===== config.mk =====
export PLATFORM = ihp-sg13g2
export DESIGN_NAME = spi_slave
export DESIGN_NICKNAME = d
export VERILOG_FILES = /design/src/rtl/spi_slave.sv
export SDC_FILE = /design/constraint.sdc
export NUM_CORES = 1
export LEC_CHECK = 0
export BUFFER_PORTS_ARGS = -buffer_cell sg13g2_buf_2
export CELL_PAD_IN_SITES_DETAIL_PLACEMENT = 0
export CELL_PAD_IN_SITES_GLOBAL_PLACEMENT = 1
export CORE_UTILIZATION = 45
export DETAILED_ROUTE_END_ITERATION = 16
export GPL_ROUTABILITY_DRIVEN = 0
export GPL_TIMING_DRIVEN = 0
export PLACE_DENSITY = 0.81
export SETUP_SLACK_MARGIN = 0.3
export SYNTH_ARGS = -nofsm -noshare
export SYNTH_HDL_FRONTEND = slang
export SYNTH_SLANG_ARGS = --single-unit

===== constraint.sdc =====
create_clock -name clk -period 1.84 [get_ports clk]
set_input_delay 0.368 -clock clk [delete_from_list [all_inputs] [get_ports clk]]
set_output_delay 0.368 -clock clk [all_outputs]
set_load 0.005 [all_outputs]

===== src/rtl/spi_slave.sv =====
// spi_slave: SPI mode-0 responder oversampled in the clk domain.
// Optional build macro SPI_SLAVE_LSB_FIRST_EN selects LSB-first transfers
// in both directions; the default build is MSB first.
module spi_slave #(
  parameter int unsigned DATA_WIDTH = 8
) (
  input  logic                  clk,
  input  logic                  rst,
  input  logic                  sck,
  input  logic                  ss_n,
  input  logic                  mosi,
  output logic                  miso,
  input  logic [DATA_WIDTH-1:0] data_in,
  input  logic                  load,
  output logic                  tx_ready,
  output logic [DATA_WIDTH-1:0] data_out,
  output logic                  new_data,
  output logic                  busy
);

  localparam int unsigned CNT_W = (DATA_WIDTH > 1) ? $clog2(DATA_WIDTH) : 1;
  localparam logic [CNT_W-1:0] LAST_BIT = CNT_W'(DATA_WIDTH - 1);

  typedef enum logic {
    IDLE   = 1'b0,
    ACTIVE = 1'b1
  } state_t;

  // [0],[1] synchroniser, [2] edge-detect history
  logic [2:0] sck_sync_q, sck_sync_d;
  logic [2:0] ss_sync_q, ss_sync_d;
  logic [1:0] mosi_sync_q, mosi_sync_d;

  logic sck_rise_q, sck_rise_d;
  logic sck_fall_q, sck_fall_d;
  logic ss_fall_q, ss_fall_d;
  logic ss_rise_q, ss_rise_d;

  state_t                state_q, state_d;
  logic [CNT_W-1:0]      bit_cnt_q, bit_cnt_d;
  logic [DATA_WIDTH-1:0] tx_shift_q, tx_shift_d;
  logic [DATA_WIDTH-1:0] tx_buf_q, tx_buf_d;
  logic                  tx_ready_q, tx_ready_d;
  logic [DATA_WIDTH-1:0] rx_shift_q, rx_shift_d;
  logic [DATA_WIDTH-1:0] data_out_q, data_out_d;
  logic                  new_data_q, new_data_d;
  logic                  miso_q, miso_d;
  logic                  busy_q, busy_d;

  logic                  reload;
  logic [DATA_WIDTH-1:0] reload_word;
  logic [DATA_WIDTH-1:0] rx_next;
  logic [DATA_WIDTH-1:0] tx_shifted;
  logic                  reload_first_bit;
  logic                  cur_first_bit;
  logic                  shifted_first_bit;

  // Word source on a transfer: buffer if full, else a same-cycle load, else zeros
  assign reload_word = tx_ready_q ? (load ? data_in : '0) : tx_buf_q;

  // Bit-order dependent shift paths
`ifdef SPI_SLAVE_LSB_FIRST_EN
  assign rx_next           = {mosi_sync_q[1], rx_shift_q[DATA_WIDTH-1:1]};
  assign tx_shifted        = {1'b0, tx_shift_q[DATA_WIDTH-1:1]};
  assign reload_first_bit  = reload_word[0];
  assign cur_first_bit     = tx_shift_q[0];
  assign shifted_first_bit = tx_shifted[0];
`else
  assign rx_next           = {rx_shift_q[DATA_WIDTH-2:0], mosi_sync_q[1]};
  assign tx_shifted        = {tx_shift_q[DATA_WIDTH-2:0], 1'b0};
  assign reload_first_bit  = reload_word[DATA_WIDTH-1];
  assign cur_first_bit     = tx_shift_q[DATA_WIDTH-1];
  assign shifted_first_bit = tx_shifted[DATA_WIDTH-1];
`endif

  // Synchroniser shift and registered edge pulses
  always_comb begin
    sck_sync_d  = {sck_sync_q[1:0], sck};
    ss_sync_d   = {ss_sync_q[1:0], ss_n};
    mosi_sync_d = {mosi_sync_q[0], mosi};
    sck_rise_d  = sck_sync_q[1] & ~sck_sync_q[2];
    sck_fall_d  = ~sck_sync_q[1] & sck_sync_q[2];
    ss_fall_d   = ~ss_sync_q[1] & ss_sync_q[2];
    ss_rise_d   = ss_sync_q[1] & ~ss_sync_q[2];
  end

  // Frame FSM, shift registers and transmit buffer
  always_comb begin
    state_d    = state_q;
    bit_cnt_d  = bit_cnt_q;
    tx_shift_d = tx_shift_q;
    tx_buf_d   = tx_buf_q;
    tx_ready_d = tx_ready_q;
    rx_shift_d = rx_shift_q;
    data_out_d = data_out_q;
    new_data_d = 1'b0;
    miso_d     = miso_q;
    reload     = 1'b0;

    case (state_q)
      IDLE: begin
        miso_d = 1'b0;
        if (ss_fall_q) begin
          state_d   = ACTIVE;
          bit_cnt_d = '0;
          reload    = 1'b1;
          miso_d    = reload_first_bit;
        end
      end
      ACTIVE: begin
        if (ss_rise_q) begin
          // partial word is dropped
          state_d = IDLE;
          miso_d  = 1'b0;
        end else if (sck_rise_q) begin
          rx_shift_d = rx_next;
          if (bit_cnt_q == LAST_BIT) begin
            data_out_d = rx_next;
            new_data_d = 1'b1;
            bit_cnt_d  = '0;
            reload     = 1'b1;
          end else begin
            bit_cnt_d = bit_cnt_q + CNT_W'(1);
          end
        end else if (sck_fall_q) begin
          if (bit_cnt_q != '0) begin
            tx_shift_d = tx_shifted;
            miso_d     = shifted_first_bit;
          end else begin
            // word was just reloaded: present its first bit unshifted
            miso_d = cur_first_bit;
          end
        end
      end
      default: begin
        state_d = IDLE;
        miso_d  = 1'b0;
      end
    endcase

    // A transfer empties the buffer; otherwise a load fills an empty buffer
    if (reload) begin
      tx_shift_d = reload_word;
      tx_ready_d = 1'b1;
    end else if (load && tx_ready_q) begin
      tx_buf_d   = data_in;
      tx_ready_d = 1'b0;
    end

    busy_d = (state_d == ACTIVE);
  end

  // State and datapath registers with synchronous reset
  always_ff @(posedge clk) begin
    if (rst) begin
      sck_sync_q  <= '0;
      ss_sync_q   <= '0;
      mosi_sync_q <= '0;
      sck_rise_q  <= 1'b0;
      sck_fall_q  <= 1'b0;
      ss_fall_q   <= 1'b0;
      ss_rise_q   <= 1'b0;
      state_q     <= IDLE;
      bit_cnt_q   <= '0;
      tx_shift_q  <= '0;
      tx_buf_q    <= '0;
      tx_ready_q  <= 1'b1;
      rx_shift_q  <= '0;
      data_out_q  <= '0;
      new_data_q  <= 1'b0;
      miso_q      <= 1'b0;
      busy_q      <= 1'b0;
    end else begin
      sck_sync_q  <= sck_sync_d;
      ss_sync_q   <= ss_sync_d;
      mosi_sync_q <= mosi_sync_d;
      sck_rise_q  <= sck_rise_d;
      sck_fall_q  <= sck_fall_d;
      ss_fall_q   <= ss_fall_d;
      ss_rise_q   <= ss_rise_d;
      state_q     <= state_d;
      bit_cnt_q   <= bit_cnt_d;
      tx_shift_q  <= tx_shift_d;
      tx_buf_q    <= tx_buf_d;
      tx_ready_q  <= tx_ready_d;
      rx_shift_q  <= rx_shift_d;
      data_out_q  <= data_out_d;
      new_data_q  <= new_data_d;
      miso_q      <= miso_d;
      busy_q      <= busy_d;
    end
  end

  assign miso     = miso_q;
  assign tx_ready = tx_ready_q;
  assign data_out = data_out_q;
  assign new_data = new_data_q;
  assign busy     = busy_q;

endmodule


* Yosys cells after proc, flatten, opt, wreduce, memory -nomap -nowiden
Index checks and enable logic that the tools add are counted.
** Word-level totals
- Output and inout port bits :: 12
- Register bits after elaboration :: 50
- Word-level logic and storage cells :: 75
** Operators by class
- Bitwise gates (word level) :: 11
- Muxes and demuxes :: 26
- Equality and inequality tests :: 8
- Add/subtract/negate cells :: 1
- Reductions and logical operators :: 13
** Operators with widths (count)
- $mux 8 :: 8
- $mux 3 :: 4
- $mux 1 :: 10
- $not 1->1 :: 7
- $ne 2x2->1 const B :: 3
- $ne 3x3->1 const B :: 2
- $pmux 1 s2 :: 3
- $pmux 3 s2 :: 1
- $reduce_and 3->1 :: 2
- $reduce_bool 2->1 :: 3
- $reduce_and 5->1 :: 1
- $and 1x1->1 :: 4
- $ne 2x1->1 const B :: 2
- $reduce_and 2->1 :: 2
- $reduce_and 4->1 :: 1
- $reduce_or 2->1 :: 2
- $add 3x1->3 const B :: 1
- $eq 3x3->1 const B :: 1
- $reduce_bool 3->1 :: 1
- $logic_and 1x1->1 :: 1

* Longest topological paths before layout
Gate-level depths: netlist (run 1).
- Word-level depth :: 7
- Gate-level depth with buffers :: 7
- Gate-level depth less buffers :: 4

* Worst setup path before layout (run 1)
No wires, ideal clock.
- Kind :: input-to-reg
- Start :: in load
- End :: reg tx_buf_q[1]
- Required time :: 1714 ps
- Arrival time :: 940 ps
- Setup slack :: 774 ps
- Setup time :: 126 ps
- Buffers on the path :: 3
- Stages on the path :: 7
- Cell sequence :: buf_2 -> nand2_1 -> a221oi_1 -> buf_4 -> buf_8 -> nand2b_1 -> a21oi_1
** On the way
- Longest elaborated chain between the ends :: 2
** RTL lines
- start, declared :: RTL line 14 : input logic load,
- $logic_and 1x1->1 :: RTL line 145 : end else if (load && tx_ready_q) begin
- $reduce_and 2->1 (no source line)
- end signal, assigned :: RTL line 184 : tx_buf_q <= tx_buf_d;
- end, declared :: RTL line 42 : logic [DATA_WIDTH-1:0] tx_buf_q, tx_buf_d;
No other way between the ends.
A chain may end at the register's enable or synchronous reset.

* Worst setup path after layout (run 1)
- Start :: reg tx_ready_q, in the netlist tx_ready
- End :: reg tx_buf_q[0]
** On the way
- Longest elaborated chain between the ends :: 2
** RTL lines
- start, declared :: RTL line 43 : logic tx_ready_q, tx_ready_d;
- start signal, assigned :: RTL line 185 : tx_ready_q <= tx_ready_d;
- $logic_and 1x1->1 :: RTL line 145
- $reduce_and 2->1 (no source line)
No other way between the ends.

==> metrics.md, run 1 <==
| Metric | Value |
|---|---|
| Commonest cells after routing, fill and taps aside | dfrbpq_1, tiehi, nand2_1 |
| Cell variety after synth | 28 |
| GRT overflow | 0 |
| Worst-path maximum fanout | 8 |
| Final TNS setup | 0 ns |
| YS warnings | 1 |
| # IOs | 26 |
| Hold Path Origin | ss_sync_q[1] |
| WP data arrival | 1.41 ns |
| CTS tree | done |
| Final setup violation count | 0 |
| Core area | 0.00858 mm^2 |
| H-tree level count | 3 |
| FF-to-FF Start | tx_ready |
| Min Tclk post-route | 1.31 ns |
| Fin Clk Skew | 0.00392 ns |
| Setup ws final | 0.526 ns |
| Sequential share of the synthesized area | 60.0% |
| Cell Pwr Density | 410 mW/mm^2 |
| Worst setup EP type | register |
| Cell area after layout | 0.00491 mm^2 |
| Routed wire length | 6590 um |
| Outcome | complete, no violations |
| F_max | 0.761 GHz |
| Vias in the first global route | 1,741 |
| Initial Util | 47.6% |
| Final worst-path cycle share | 71.4% |
| Pins over their fanout limit | 0 |
| Worst Setup SP | tx_ready |
| Die width | 130 um |
| Number of routed nets with antenna violations | 0 |
| Via count | 1,715 |
| CTS resizes | 0 |
| CTS Hold Buffers Added | 0 |
| Clk slew on worst S/H paths | 0.05 ns |
| #FFs+latches synth | 50 |
| Normalized max-slew margin | 89.8% |
| Routed WL per cell | 19.6 um |
| Mean Syn Cell Area | 17.3 um^2 |
| Max-cap check violation count | 0 |
| Largest net degree at the start of global routing | 9 |
| Tapcell count | 0 |
| Hold Vio Cnt, Final | 0 |
| Die area | 0.0170 mm^2 |
| DP Worst Slack | 0.352 ns |
| CP Launch Type | register |
| Largest area contributor in the netlist | dfrbpq_1 |
| CTS root buf | buf_4 |
| Tightest Hold Check Type | register to register |
| Placed cells | 321 |
| Total chip power | 2.01 mW |
| Netlist Area Pre-Place | 0.00409 mm^2 |
| Cell Count, Final, Fillers Out | 336 |
| First-pass GRT wire length | 10,500 um |
| P_leak | 244 nW |
| Total GRT Usage | 5.62% |
| DRC | 0 |
| RSZ-0062 raised after global routing | no |
| Vias per inst | 5.10 |
| Port Buffers | 24 |
| Worst Path Buf+Inv | 5 |
| Longest Clk Path Bufs | 2 |
| Crit-path cells | buf_2, buf_1, nand2_1, a221oi_1, buf_4, buf_8, buf_1, nand2_1, a21oi_1 |
| Initial antenna violation count | 0 |
| Placed cell areas | 0.00475 mm^2 |
| ANT cells | 0 |
| Cells after Synth | 236 |
| DRT iter0 DRCs | 71 |
| Post-CTS setup buffers | 0 |
| Slew @ Worst Pin | 0.255 ns |
| VDD IR max | 0.00347 V |
| Clk Latency, worst-skew pair | 0.23 ns |
| Synth area leaders | dfrbpq_1, a21oi_1, nand2_1 |
| Die height | 130 um |
| Rows | 24 |
| Area Overhead vs Synth | 20.2% |
| CP max stage delay | 0.19 ns |
| Kind of critical path | register to register |
| Share of post-route cells with drive strength above 1 | 12.8% |
| # nets final | 346 |
| Slew Viols, Final | 0 |
| Worst EP required | 1.94 ns |
| Slowest-stage cell, CP | dfrbpq_1 |
| Detailed placer's ending HPWL | 5090 um |
| Crit path max-delay family | buffers and inverters |
| TritonCTS Buffers | 9 |
| Pre-antenna DRT Iters | 4 |
| Share of the synthesized area in the top cell type | 60.0% |
| Sinks on Clock Net | 50 |
kinds of logic after synthesis:
family                 share of synthesized area, %
flip-flops                                     60.0
other                                         0.178
multiplexers                                  0.444
XOR/XNOR                                      0.355
AND/OR/NAND/NOR                                21.4
buffers and inverters                          4.88
AO/OA/AOI/OAI                                  12.8
flip-flops by register name, summed over array words and instances, names as in the netlist:
register     flops
sck_fall_q       1
ss_rise_q        1
rx_shift_q       7
tx_shift_q       8
ss_sync_q        3
ss_fall_q        1
sck_sync_q       3
tx_ready         1
data_out         8
miso             1
tx_buf_q         8
bit_cnt_q        3
sck_rise_q       1
new_data         1
busy             1
mosi_sync_q      2
metal layers:
layer / wire, um / track usage (%) / up-vias / part of all wire (%)
Metal1: - / - / 984 / -
Metal2: 3660 / 14.6 / 719 / 56
Metal3: 2870 / 8.66 / 12 / 44
Metal4: 55 / 0 / 0 / 0.83
Metal5: 0 / 0 / - / 0
synth_stat cells (all sizes together):
library cell / n
nand2: 44
inv: 12
nor2: 3
o21ai: 10
nor3: 6
and4: 1
a21oi: 36
nor2b: 11
nand2b: 11
a22oi: 7
mux2: 1
nand4: 2
nand3: 17
tiehi: 1
a221oi: 2
and2: 3
or2: 1
and3: 1
dfrbpq: 50
buf: 14
nand3b: 2
xor2: 1
power by group:
part	switching [mW]	total, mW	internal (mW)
clock	0.235	0.425	0.190
combinational	0.0547	0.0921	0.0373
sequential	0.00649	1.49	1.49
total	0.296	2.01	1.72
stage by stage:
stage / hold WS, ns / utilization, %
after floorplan: 0.231 / -
after global placement: 0.247 / 54.3
after detailed placement: 0.245 / 55.3
after CTS: 0.256 / 57.2
after global routing: 0.248 / 57.2
final: 0.258 / 57.2
path summary, 6_finish.rpt:
| path | slack [ns] | to | cells past startpoint |
|---|---|---|---|
| max | 0.53 | tx_buf_q[0] | 9 |
| min | 0.26 | ss_fall_q | 1 |
| max reg2reg | 0.53 | tx_buf_q[0] | 9 |
| min reg2reg | 0.26 | ss_fall_q | 1 |
layout make-up:
type                            count  area (um^2)
Inverter                           12         65.3
Clock buffer                        9          131
Timing Repair Buffer               36          305
Fill cell                         494         3670
Tie cell                           50          363
Clock inverter                      6         32.7
Multi-Input combinational cell    159         1430
Buffer                             14          134
Sequential cell                    50         2450
No activity file was read; power rests on OpenSTA's default activity.
==> run 2, diff against run 1 <==
--- a/config.mk
+++ b/config.mk
@@ -8,11 +8,11 @@
 export BUFFER_PORTS_ARGS = -buffer_cell sg13g2_buf_2
 export CELL_PAD_IN_SITES_DETAIL_PLACEMENT = 0
 export CELL_PAD_IN_SITES_GLOBAL_PLACEMENT = 1
-export CORE_UTILIZATION = 45
+export CORE_UTILIZATION = 42
 export DETAILED_ROUTE_END_ITERATION = 16
 export GPL_ROUTABILITY_DRIVEN = 0
 export GPL_TIMING_DRIVEN = 0
-export PLACE_DENSITY = 0.81
+export PLACE_DENSITY = 0.79
 export SETUP_SLACK_MARGIN = 0.3
 export SYNTH_ARGS = -nofsm -noshare
 export SYNTH_HDL_FRONTEND = slang
==> constraint.sdc (replaced) <==
create_clock -name clk -period 1.1 [get_ports clk]
set_input_delay 0.22 -clock clk [delete_from_list [all_inputs] [get_ports clk]]
set_output_delay 0.22 -clock clk [all_outputs]
set_load 0.005 [all_outputs]
==> run 2 against run 1 <==
  * Sequential power rose by 68%
  * Global-route usage rose by 0.47 points
  * Non-clock buffer count rose by 37
  * Combinational power rose by 140%
  * Wire length rose by 16%
  * Clock-buffer cell count rose by 1
  * Final cell count rose by 11%
  * Hold slack got worse by 0.13 ns
==> metrics.md, run 2 (synthesis gave the netlist of run 1 again) <==
| Metric | Value |
|---|---|
| First-pass GRT wire length | 12,200 um (was 10,500 um) |
| GRT overflow | 0 (unchanged) |
| Cell Pwr Density | 617 mW/mm^2 (was 410 mW/mm^2) |
| Min Tclk post-route | 1.07 ns (was 1.31 ns) |
| Commonest cells after routing, fill and taps aside | tiehi, dfrbpq_1, buf_1 (was dfrbpq_1, tiehi, nand2_1) |
| Number of routed nets with antenna violations | 0 (unchanged) |
| CTS root buf | buf_4 (unchanged) |
| Outcome | complete, no violations (unchanged) |
| Worst EP required | 1.21 ns (was 1.94 ns) |
| Initial antenna violation count | 0 (unchanged) |
| Sinks on Clock Net | 50 (unchanged) |
| H-tree level count | 3 (unchanged) |
| Commonest non-fill, non-tap cell in the layout | tiehi |
| Worst-path maximum fanout | 8 (unchanged) |
| ANT cells | 0 (unchanged) |
| Area Overhead vs Synth | 37.1% (was 20.2%) |
| Clk Latency, worst-skew pair | 0.23 ns (about the same) |
| Crit path max-delay family | simple AND/OR/NAND/NOR gates (was buffers and inverters) |
| Max-cap check violation count | 0 (unchanged) |
| Crit-path cells | and4_1, a221oi_1, buf_4, buf_8, buf_16, nand2b_1, a21oi_2 (was buf_2, buf_1, nand2_1, a221oi_1, buf_4, buf_8, buf_1, nand2_1, a21oi_1) |
| F_max | 0.931 GHz (was 0.761 GHz) |
| Largest net degree at the start of global routing | 9 (unchanged) |
| DP Worst Slack | -0.253 ns (was 0.352 ns) |
| Die area | 0.0179 mm^2 (was 0.0170 mm^2) |
| Routed wire length | 7640 um (was 6590 um) |
| CP Launch Type | register (unchanged) |
| DRC | 0 (unchanged) |
| Vias per inst | 5.12 (was 5.10) |
| TritonCTS Buffers | 9 (unchanged) |
| Slowest-stage cell, CP | dfrbpq_2 (was dfrbpq_1) |
| Longest Clk Path Bufs | 2 (unchanged) |
| Clk slew on worst S/H paths | 0.05 ns (about the same) |
| Final worst-path cycle share | 97.7% (was 71.4%) |
| Die height | 134 um (was 130 um) |
| Hold Vio Cnt, Final | 0 (unchanged) |
| Core area | 0.00925 mm^2 (was 0.00858 mm^2) |
| Tapcell count | 0 (unchanged) |
| Utilization after layout | 60.5% (was 57.2%) |
| # IOs | 26 (unchanged) |
| Area of the multi-input gates | 0.00157 mm^2 (was 0.00143 mm^2) |
| Pre-antenna DRT Iters | 4 (unchanged) |
| CTS tree | done (unchanged) |
| Filler instances | 473 (was 494) |
| VDD IR max | 0.00352 V (was 0.00347 V) |
| Setup ws final | 0.0258 ns (was 0.526 ns) |
| Vias in the first global route | 2,006 (was 1,741) |
| Via count | 1,916 (was 1,715) |
| Port Buffers | 24 (unchanged) |
| CP max stage delay | 0.22 ns (was 0.19 ns) |
| Final setup violation count | 0 (unchanged) |
| Rows | 25 (was 24) |
| Slew Viols, Final | 0 (unchanged) |
| FF+latch area | 0.00246 mm^2 (was 0.00245 mm^2) |
| Die width | 134 um (was 130 um) |
| DRT iter0 DRCs | 82 (was 71) |
| Normalized max-slew margin | 91.3% (was 89.8%) |
| Initial Util | 44.2% (was 47.6%) |
| P_leak | 262 nW (was 244 nW) |
| Share of post-route cells with drive strength above 1 | 27.0% (was 12.8%) |
| Routed WL per cell | 20.4 um (was 19.6 um) |
| Kind of critical path | register to register (unchanged) |
| Total GRT Usage | 6.09% (was 5.62%) |
| Fin Clk Skew | 0.00526 ns (was 0.00392 ns) |
| RSZ-0062 raised after global routing | yes (was no) |
| Slew @ Worst Pin | 0.218 ns (was 0.255 ns) |
| WP data arrival | 1.18 ns (was 1.41 ns) |
| Worst setup EP type | register (unchanged) |
| Detailed placer's ending HPWL | 5290 um (was 5090 um) |
| Pins over their fanout limit | 0 (unchanged) |
| Tightest Hold Check Type | primary input to register (was register to register) |
| Worst Path Buf+Inv | 3 (was 5) |
| # nets final | 383 (was 346) |
==> run 2: cell type report <==
type / count / area share, %
tie cells: 50 / 6.48
plain buffers: 14 / 3.11
clock inverters: 6 / 0.583
repair buffers: 73 / 14.3
clock buffers: 10 / 2.46
inverters: 12 / 1.17
flip-flops and latches: 50 / 43.9
multi-input cells: 159 / 28.0
==> run 2: final timing paths <==
check	from	to	slack (ns)	depth (start not counted)
max	sck_rise_q	tx_buf_q[2]	0.03	7
min	rst	sck_sync_q[2]	0.13	2
min reg2reg	ss_sync_q[1]	ss_fall_q	0.26	1
max reg2reg	sck_rise_q	tx_buf_q[2]	0.03	7
==> run 2: per-layer routing <==
layer	part of all wire [%]	GRT usage (%)	routed length, um
Metal5	0	0	0
Metal2	57	15.8	4370
Metal4	1.3	0	102
Metal3	41	9.32	3170
==> run 2: through the flow <==
| stage | hold WS (ns) | power (mW) | cells | instance area, um^2 | setup TNS, ns |
|---|---|---|---|---|---|
| floorplan | 0.231 | 2.64 | 285 | 4490 | 0 |
| global placement | 0.248 | 2.68 | 309 | 4710 | 0 |
| detailed placement | 0.249 | 2.69 | 321 | 4790 | -2.91 |
| CTS | 0.121 | 3.45 | 365 | 5370 | 0 |
| global route | 0.112 | 3.56 | 374 | 5600 | -0.0341 |
| finish | 0.127 | 3.45 | 374 | 5600 | 0 |
==> run 2: timing repair <==
item,CTS,global route
resized for setup,35,30
setup buffers,28,9
hold buffers,0,0
cloned,0,0
pin swaps,30,23
setup endpoints to repair,42,40
hold endpoints to repair,0,0
==> run 2: report_power, final <==
group | internal (mW) | switching (mW)
Combinational | 0.107 | 0.113
Clock | 0.328 | 0.404
Sequential | 2.49 | 0.0112
Total | 2.93 | 0.529
==> run 3, diff against run 2 <==
--- a/config.mk
+++ b/config.mk
@@ -9,11 +9,12 @@
 export CELL_PAD_IN_SITES_DETAIL_PLACEMENT = 0
 export CELL_PAD_IN_SITES_GLOBAL_PLACEMENT = 1
 export CORE_UTILIZATION = 42
+export CTS_BUF_LIST = sg13g2_buf_4 sg13g2_buf_8 sg13g2_buf_16
 export DETAILED_ROUTE_END_ITERATION = 16
 export GPL_ROUTABILITY_DRIVEN = 0
 export GPL_TIMING_DRIVEN = 0
 export PLACE_DENSITY = 0.79
-export SETUP_SLACK_MARGIN = 0.3
+export SETUP_SLACK_MARGIN = 0.1
 export SYNTH_ARGS = -nofsm -noshare
 export SYNTH_HDL_FRONTEND = slang
 export SYNTH_SLANG_ARGS = --single-unit
==> run 3 against run 2 <==
  * Critical path depth stayed put
  * Cell area decreased by 6.5%
  * First-iteration DRC count down 12%
  * Hold slack worse by 0.020 ns
  * Sequential power about the same
  * Sequential share of layout area is 3.1 points higher
  * Fmax rose by 3.6%
  * Total power is 1.0% lower
  * Die area is the same
  * Final cell count is 5.3% lower
==> metrics.md, run 3 (synthesis gave the netlist of run 1 again) <==
| Metric | Value |
|---|---|
| Worst-path maximum fanout | 8 (unchanged) |
| Share of post-route cells with drive strength above 1 | 19.8% (was 27.0%) |
| Commonest non-fill, non-tap cell in the layout | tiehi (unchanged) |
| Min Tclk post-route | 1.04 ns (was 1.07 ns) |
| Via count | 1,801 (was 1,916) |
| # IOs | 26 (unchanged) |
| Filler instances | 534 (was 473) |
| Initial antenna violation count | 0 (unchanged) |
| Reg2Reg Setup Slack | 0.06 ns (was 0.03 ns) |
| Core area | 0.00925 mm^2 (unchanged) |
| Utilization after layout | 56.6% (was 60.5%) |
| Logic pwr share | 5.6% (was 6.4%) |
| ANT cells | 0 (unchanged) |
| Area Overhead vs Synth | 28.2% (was 37.1%) |
| FF-to-FF Start | bit_cnt_q[2] (was sck_rise_q) |
| Slew @ Worst Pin | 0.233 ns (was 0.218 ns) |
| Pins over their fanout limit | 0 (unchanged) |
| Max-cap check violation count | 0 (unchanged) |
| WP data arrival | 1.15 ns (was 1.18 ns) |
| Reg-to-Reg End | tx_buf_q[2] (unchanged) |
| Clock group share of total power | 21.2% (about the same) |
| CP Launch Type | register (unchanged) |
| P_leak | 267 nW (was 262 nW) |
| Port Buffers | 24 (unchanged) |
| Area of the multi-input gates | 0.00148 mm^2 (was 0.00157 mm^2) |
| Worst setup EP type | register (unchanged) |
| Routed wire length | 6960 um (was 7640 um) |
| Seq pwr share | 73.1% (was 72.4%) |
| Vias per inst | 5.09 (was 5.12) |
| Longest Clk Path Bufs | 2 (unchanged) |
| Routed WL per cell | 19.6 um (was 20.4 um) |
| Normalized max-slew margin | 90.7% (was 91.3%) |
| Cell Count, Final, Fillers Out | 354 (was 374) |
| First-pass GRT wire length | 11,200 um (was 12,200 um) |
| R2R depth | 7 (unchanged) |
| Switching pwr | 521 uW (was 529 uW) |
| Sinks on Clock Net | 50 (unchanged) |
| TritonCTS Buffers | 9 (unchanged) |
| FF+latch area | 0.00246 mm^2 (unchanged) |
| Commonest cells after routing, fill and taps aside | tiehi, dfrbpq_1, nand2_1 (was tiehi, dfrbpq_1, buf_1) |
| Hold path cells | 2 (unchanged) |
| Hold Path Origin | rst (unchanged) |
| Total GRT Usage | 5.73% (was 6.09%) |
| Die width | 134 um (unchanged) |
| CTS Hold Buffers Added | 0 (unchanged) |
| Worst EP required | 1.22 ns (was 1.21 ns) |
| Kind of critical path | register to register (unchanged) |
| Cell Pwr Density | 653 mW/mm^2 (was 617 mW/mm^2) |
| DRT iter0 DRCs | 72 (was 82) |
| Tapcell count | 0 (unchanged) |
| Switching share of power | 15.2% (was 15.3%) |
| # nets final | 364 (was 383) |
| Final worst-path cycle share | 94.3% (was 97.7%) |
| Fin Clk Skew | 0.00559 ns (was 0.00526 ns) |
| VDD IR max | 0.00725 V (was 0.00352 V) |
| RSZ-0062 raised after global routing | yes (unchanged) |
| Rows | 25 (unchanged) |
| Largest net degree at the start of global routing | 9 (unchanged) |
| Initial Util | 44.2% (unchanged) |
| CTS tree | done (unchanged) |
| Clk Latency, worst-skew pair | 0.24 ns (was 0.23 ns) |
| F_max | 0.964 GHz (was 0.931 GHz) |
| CTS root buf | buf_4 (unchanged) |
| Die area | 0.0179 mm^2 (unchanged) |
| Slew Viols, Final | 0 (unchanged) |
| Worst Hold Path EP | ss_sync_q[2] (was sck_sync_q[2]) |
| Detailed placer's ending HPWL | 5080 um (was 5290 um) |
| GRT overflow | 0 (unchanged) |
| Clk slew on worst S/H paths | 0.05 ns (about the same) |
| Cell internal pwr | 2.90 mW (was 2.93 mW) |
| Die height | 134 um (unchanged) |
| Vias in the first global route | 1,841 (was 2,006) |
| Number of routed nets with antenna violations | 0 (unchanged) |
| Pre-antenna DRT Iters | 4 (unchanged) |
| Final setup violation count | 0 (unchanged) |
| Outcome | complete, no violations (unchanged) |
| H-tree level count | 3 (unchanged) |
| Hold Vio Cnt, Final | 0 (unchanged) |
| Placed cells | 321 (unchanged) |
| DRC | 0 (unchanged) |
| Tightest Hold Check Type | primary input to register (unchanged) |
-- run 3: area by class of cell --
class / instances / share of cell area, %
Buffer: 14 / 2.84
Sequential cell: 50 / 46.9
Timing Repair Buffer: 54 / 10.6
Clock buffer: 9 / 2.49
Tie cell: 50 / 6.93
Inverter: 12 / 1.25
Clock inverter: 6 / 0.623
Multi-Input combinational cell: 159 / 28.3
-- run 3: worst max-delay path by stage --
stage                     slack [ns]       endpoint         start
after floorplan                 0.16    tx_buf_q[1]          busy
after global placement          0.02  tx_shift_q[0]    sck_rise_q
after detailed placement       -0.27    tx_buf_q[2]          load
after CTS                       0.07    tx_buf_q[2]      tx_ready
after global routing           0.004    tx_buf_q[0]      tx_ready
final                           0.06    tx_buf_q[2]  bit_cnt_q[2]
-- run 3: per-stage QoR --
step	hold WS, ns	setup WS [ns]	setup TNS, ns	area [um^2]	total power, mW
after floorplan	0.231	0.164	0	4440	2.63
after global placement	0.247	0.0202	0	4660	2.68
after detailed placement	0.248	-0.268	-2.10	4750	2.69
after CTS	0.0999	0.0727	0	5140	3.44
after global routing	0.0915	0.00403	0	5240	3.54
final	0.107	0.0631	0	5240	3.42
-- run 3: power by group through the flow --
| stage | Combinational (mW) | Sequential [mW] | Clock [mW] |
|---|---|---|---|
| after floorplan | 0.0999 | 2.53 | 0 |
| after global placement | 0.143 | 2.53 | 0 |
| after detailed placement | 0.152 | 2.53 | 0 |
| after CTS | 0.184 | 2.50 | 0.752 |
| after global routing | 0.214 | 2.50 | 0.827 |
| final | 0.192 | 2.50 | 0.726 |
-- run 3: worst max-delay path, stage by stage, from the launching register on --
cell and delay [ns]:
dfrbpq_2 0.21, and4_1 0.20, a221oi_1 0.09, buf_4 0.10, buf_8 0.08, buf_16 0.07, nand2b_1 0.10, a21oi_2 0.06
-- run 3: layer usage --
metal / track usage [%] / wire [um] / part of all wire (%)
Metal2: 14.8 / 3900 / 56
Metal3: 8.80 / 2980 / 43
Metal4: 0 / 71 / 1.0
Metal5: 0 / 0 / 0
-- run 3: what timing repair did --
item,CTS,global route
pin swaps,10,5
setup endpoints to repair,26,32
setup buffers,15,3
cloned,0,0
resized for setup,28,10
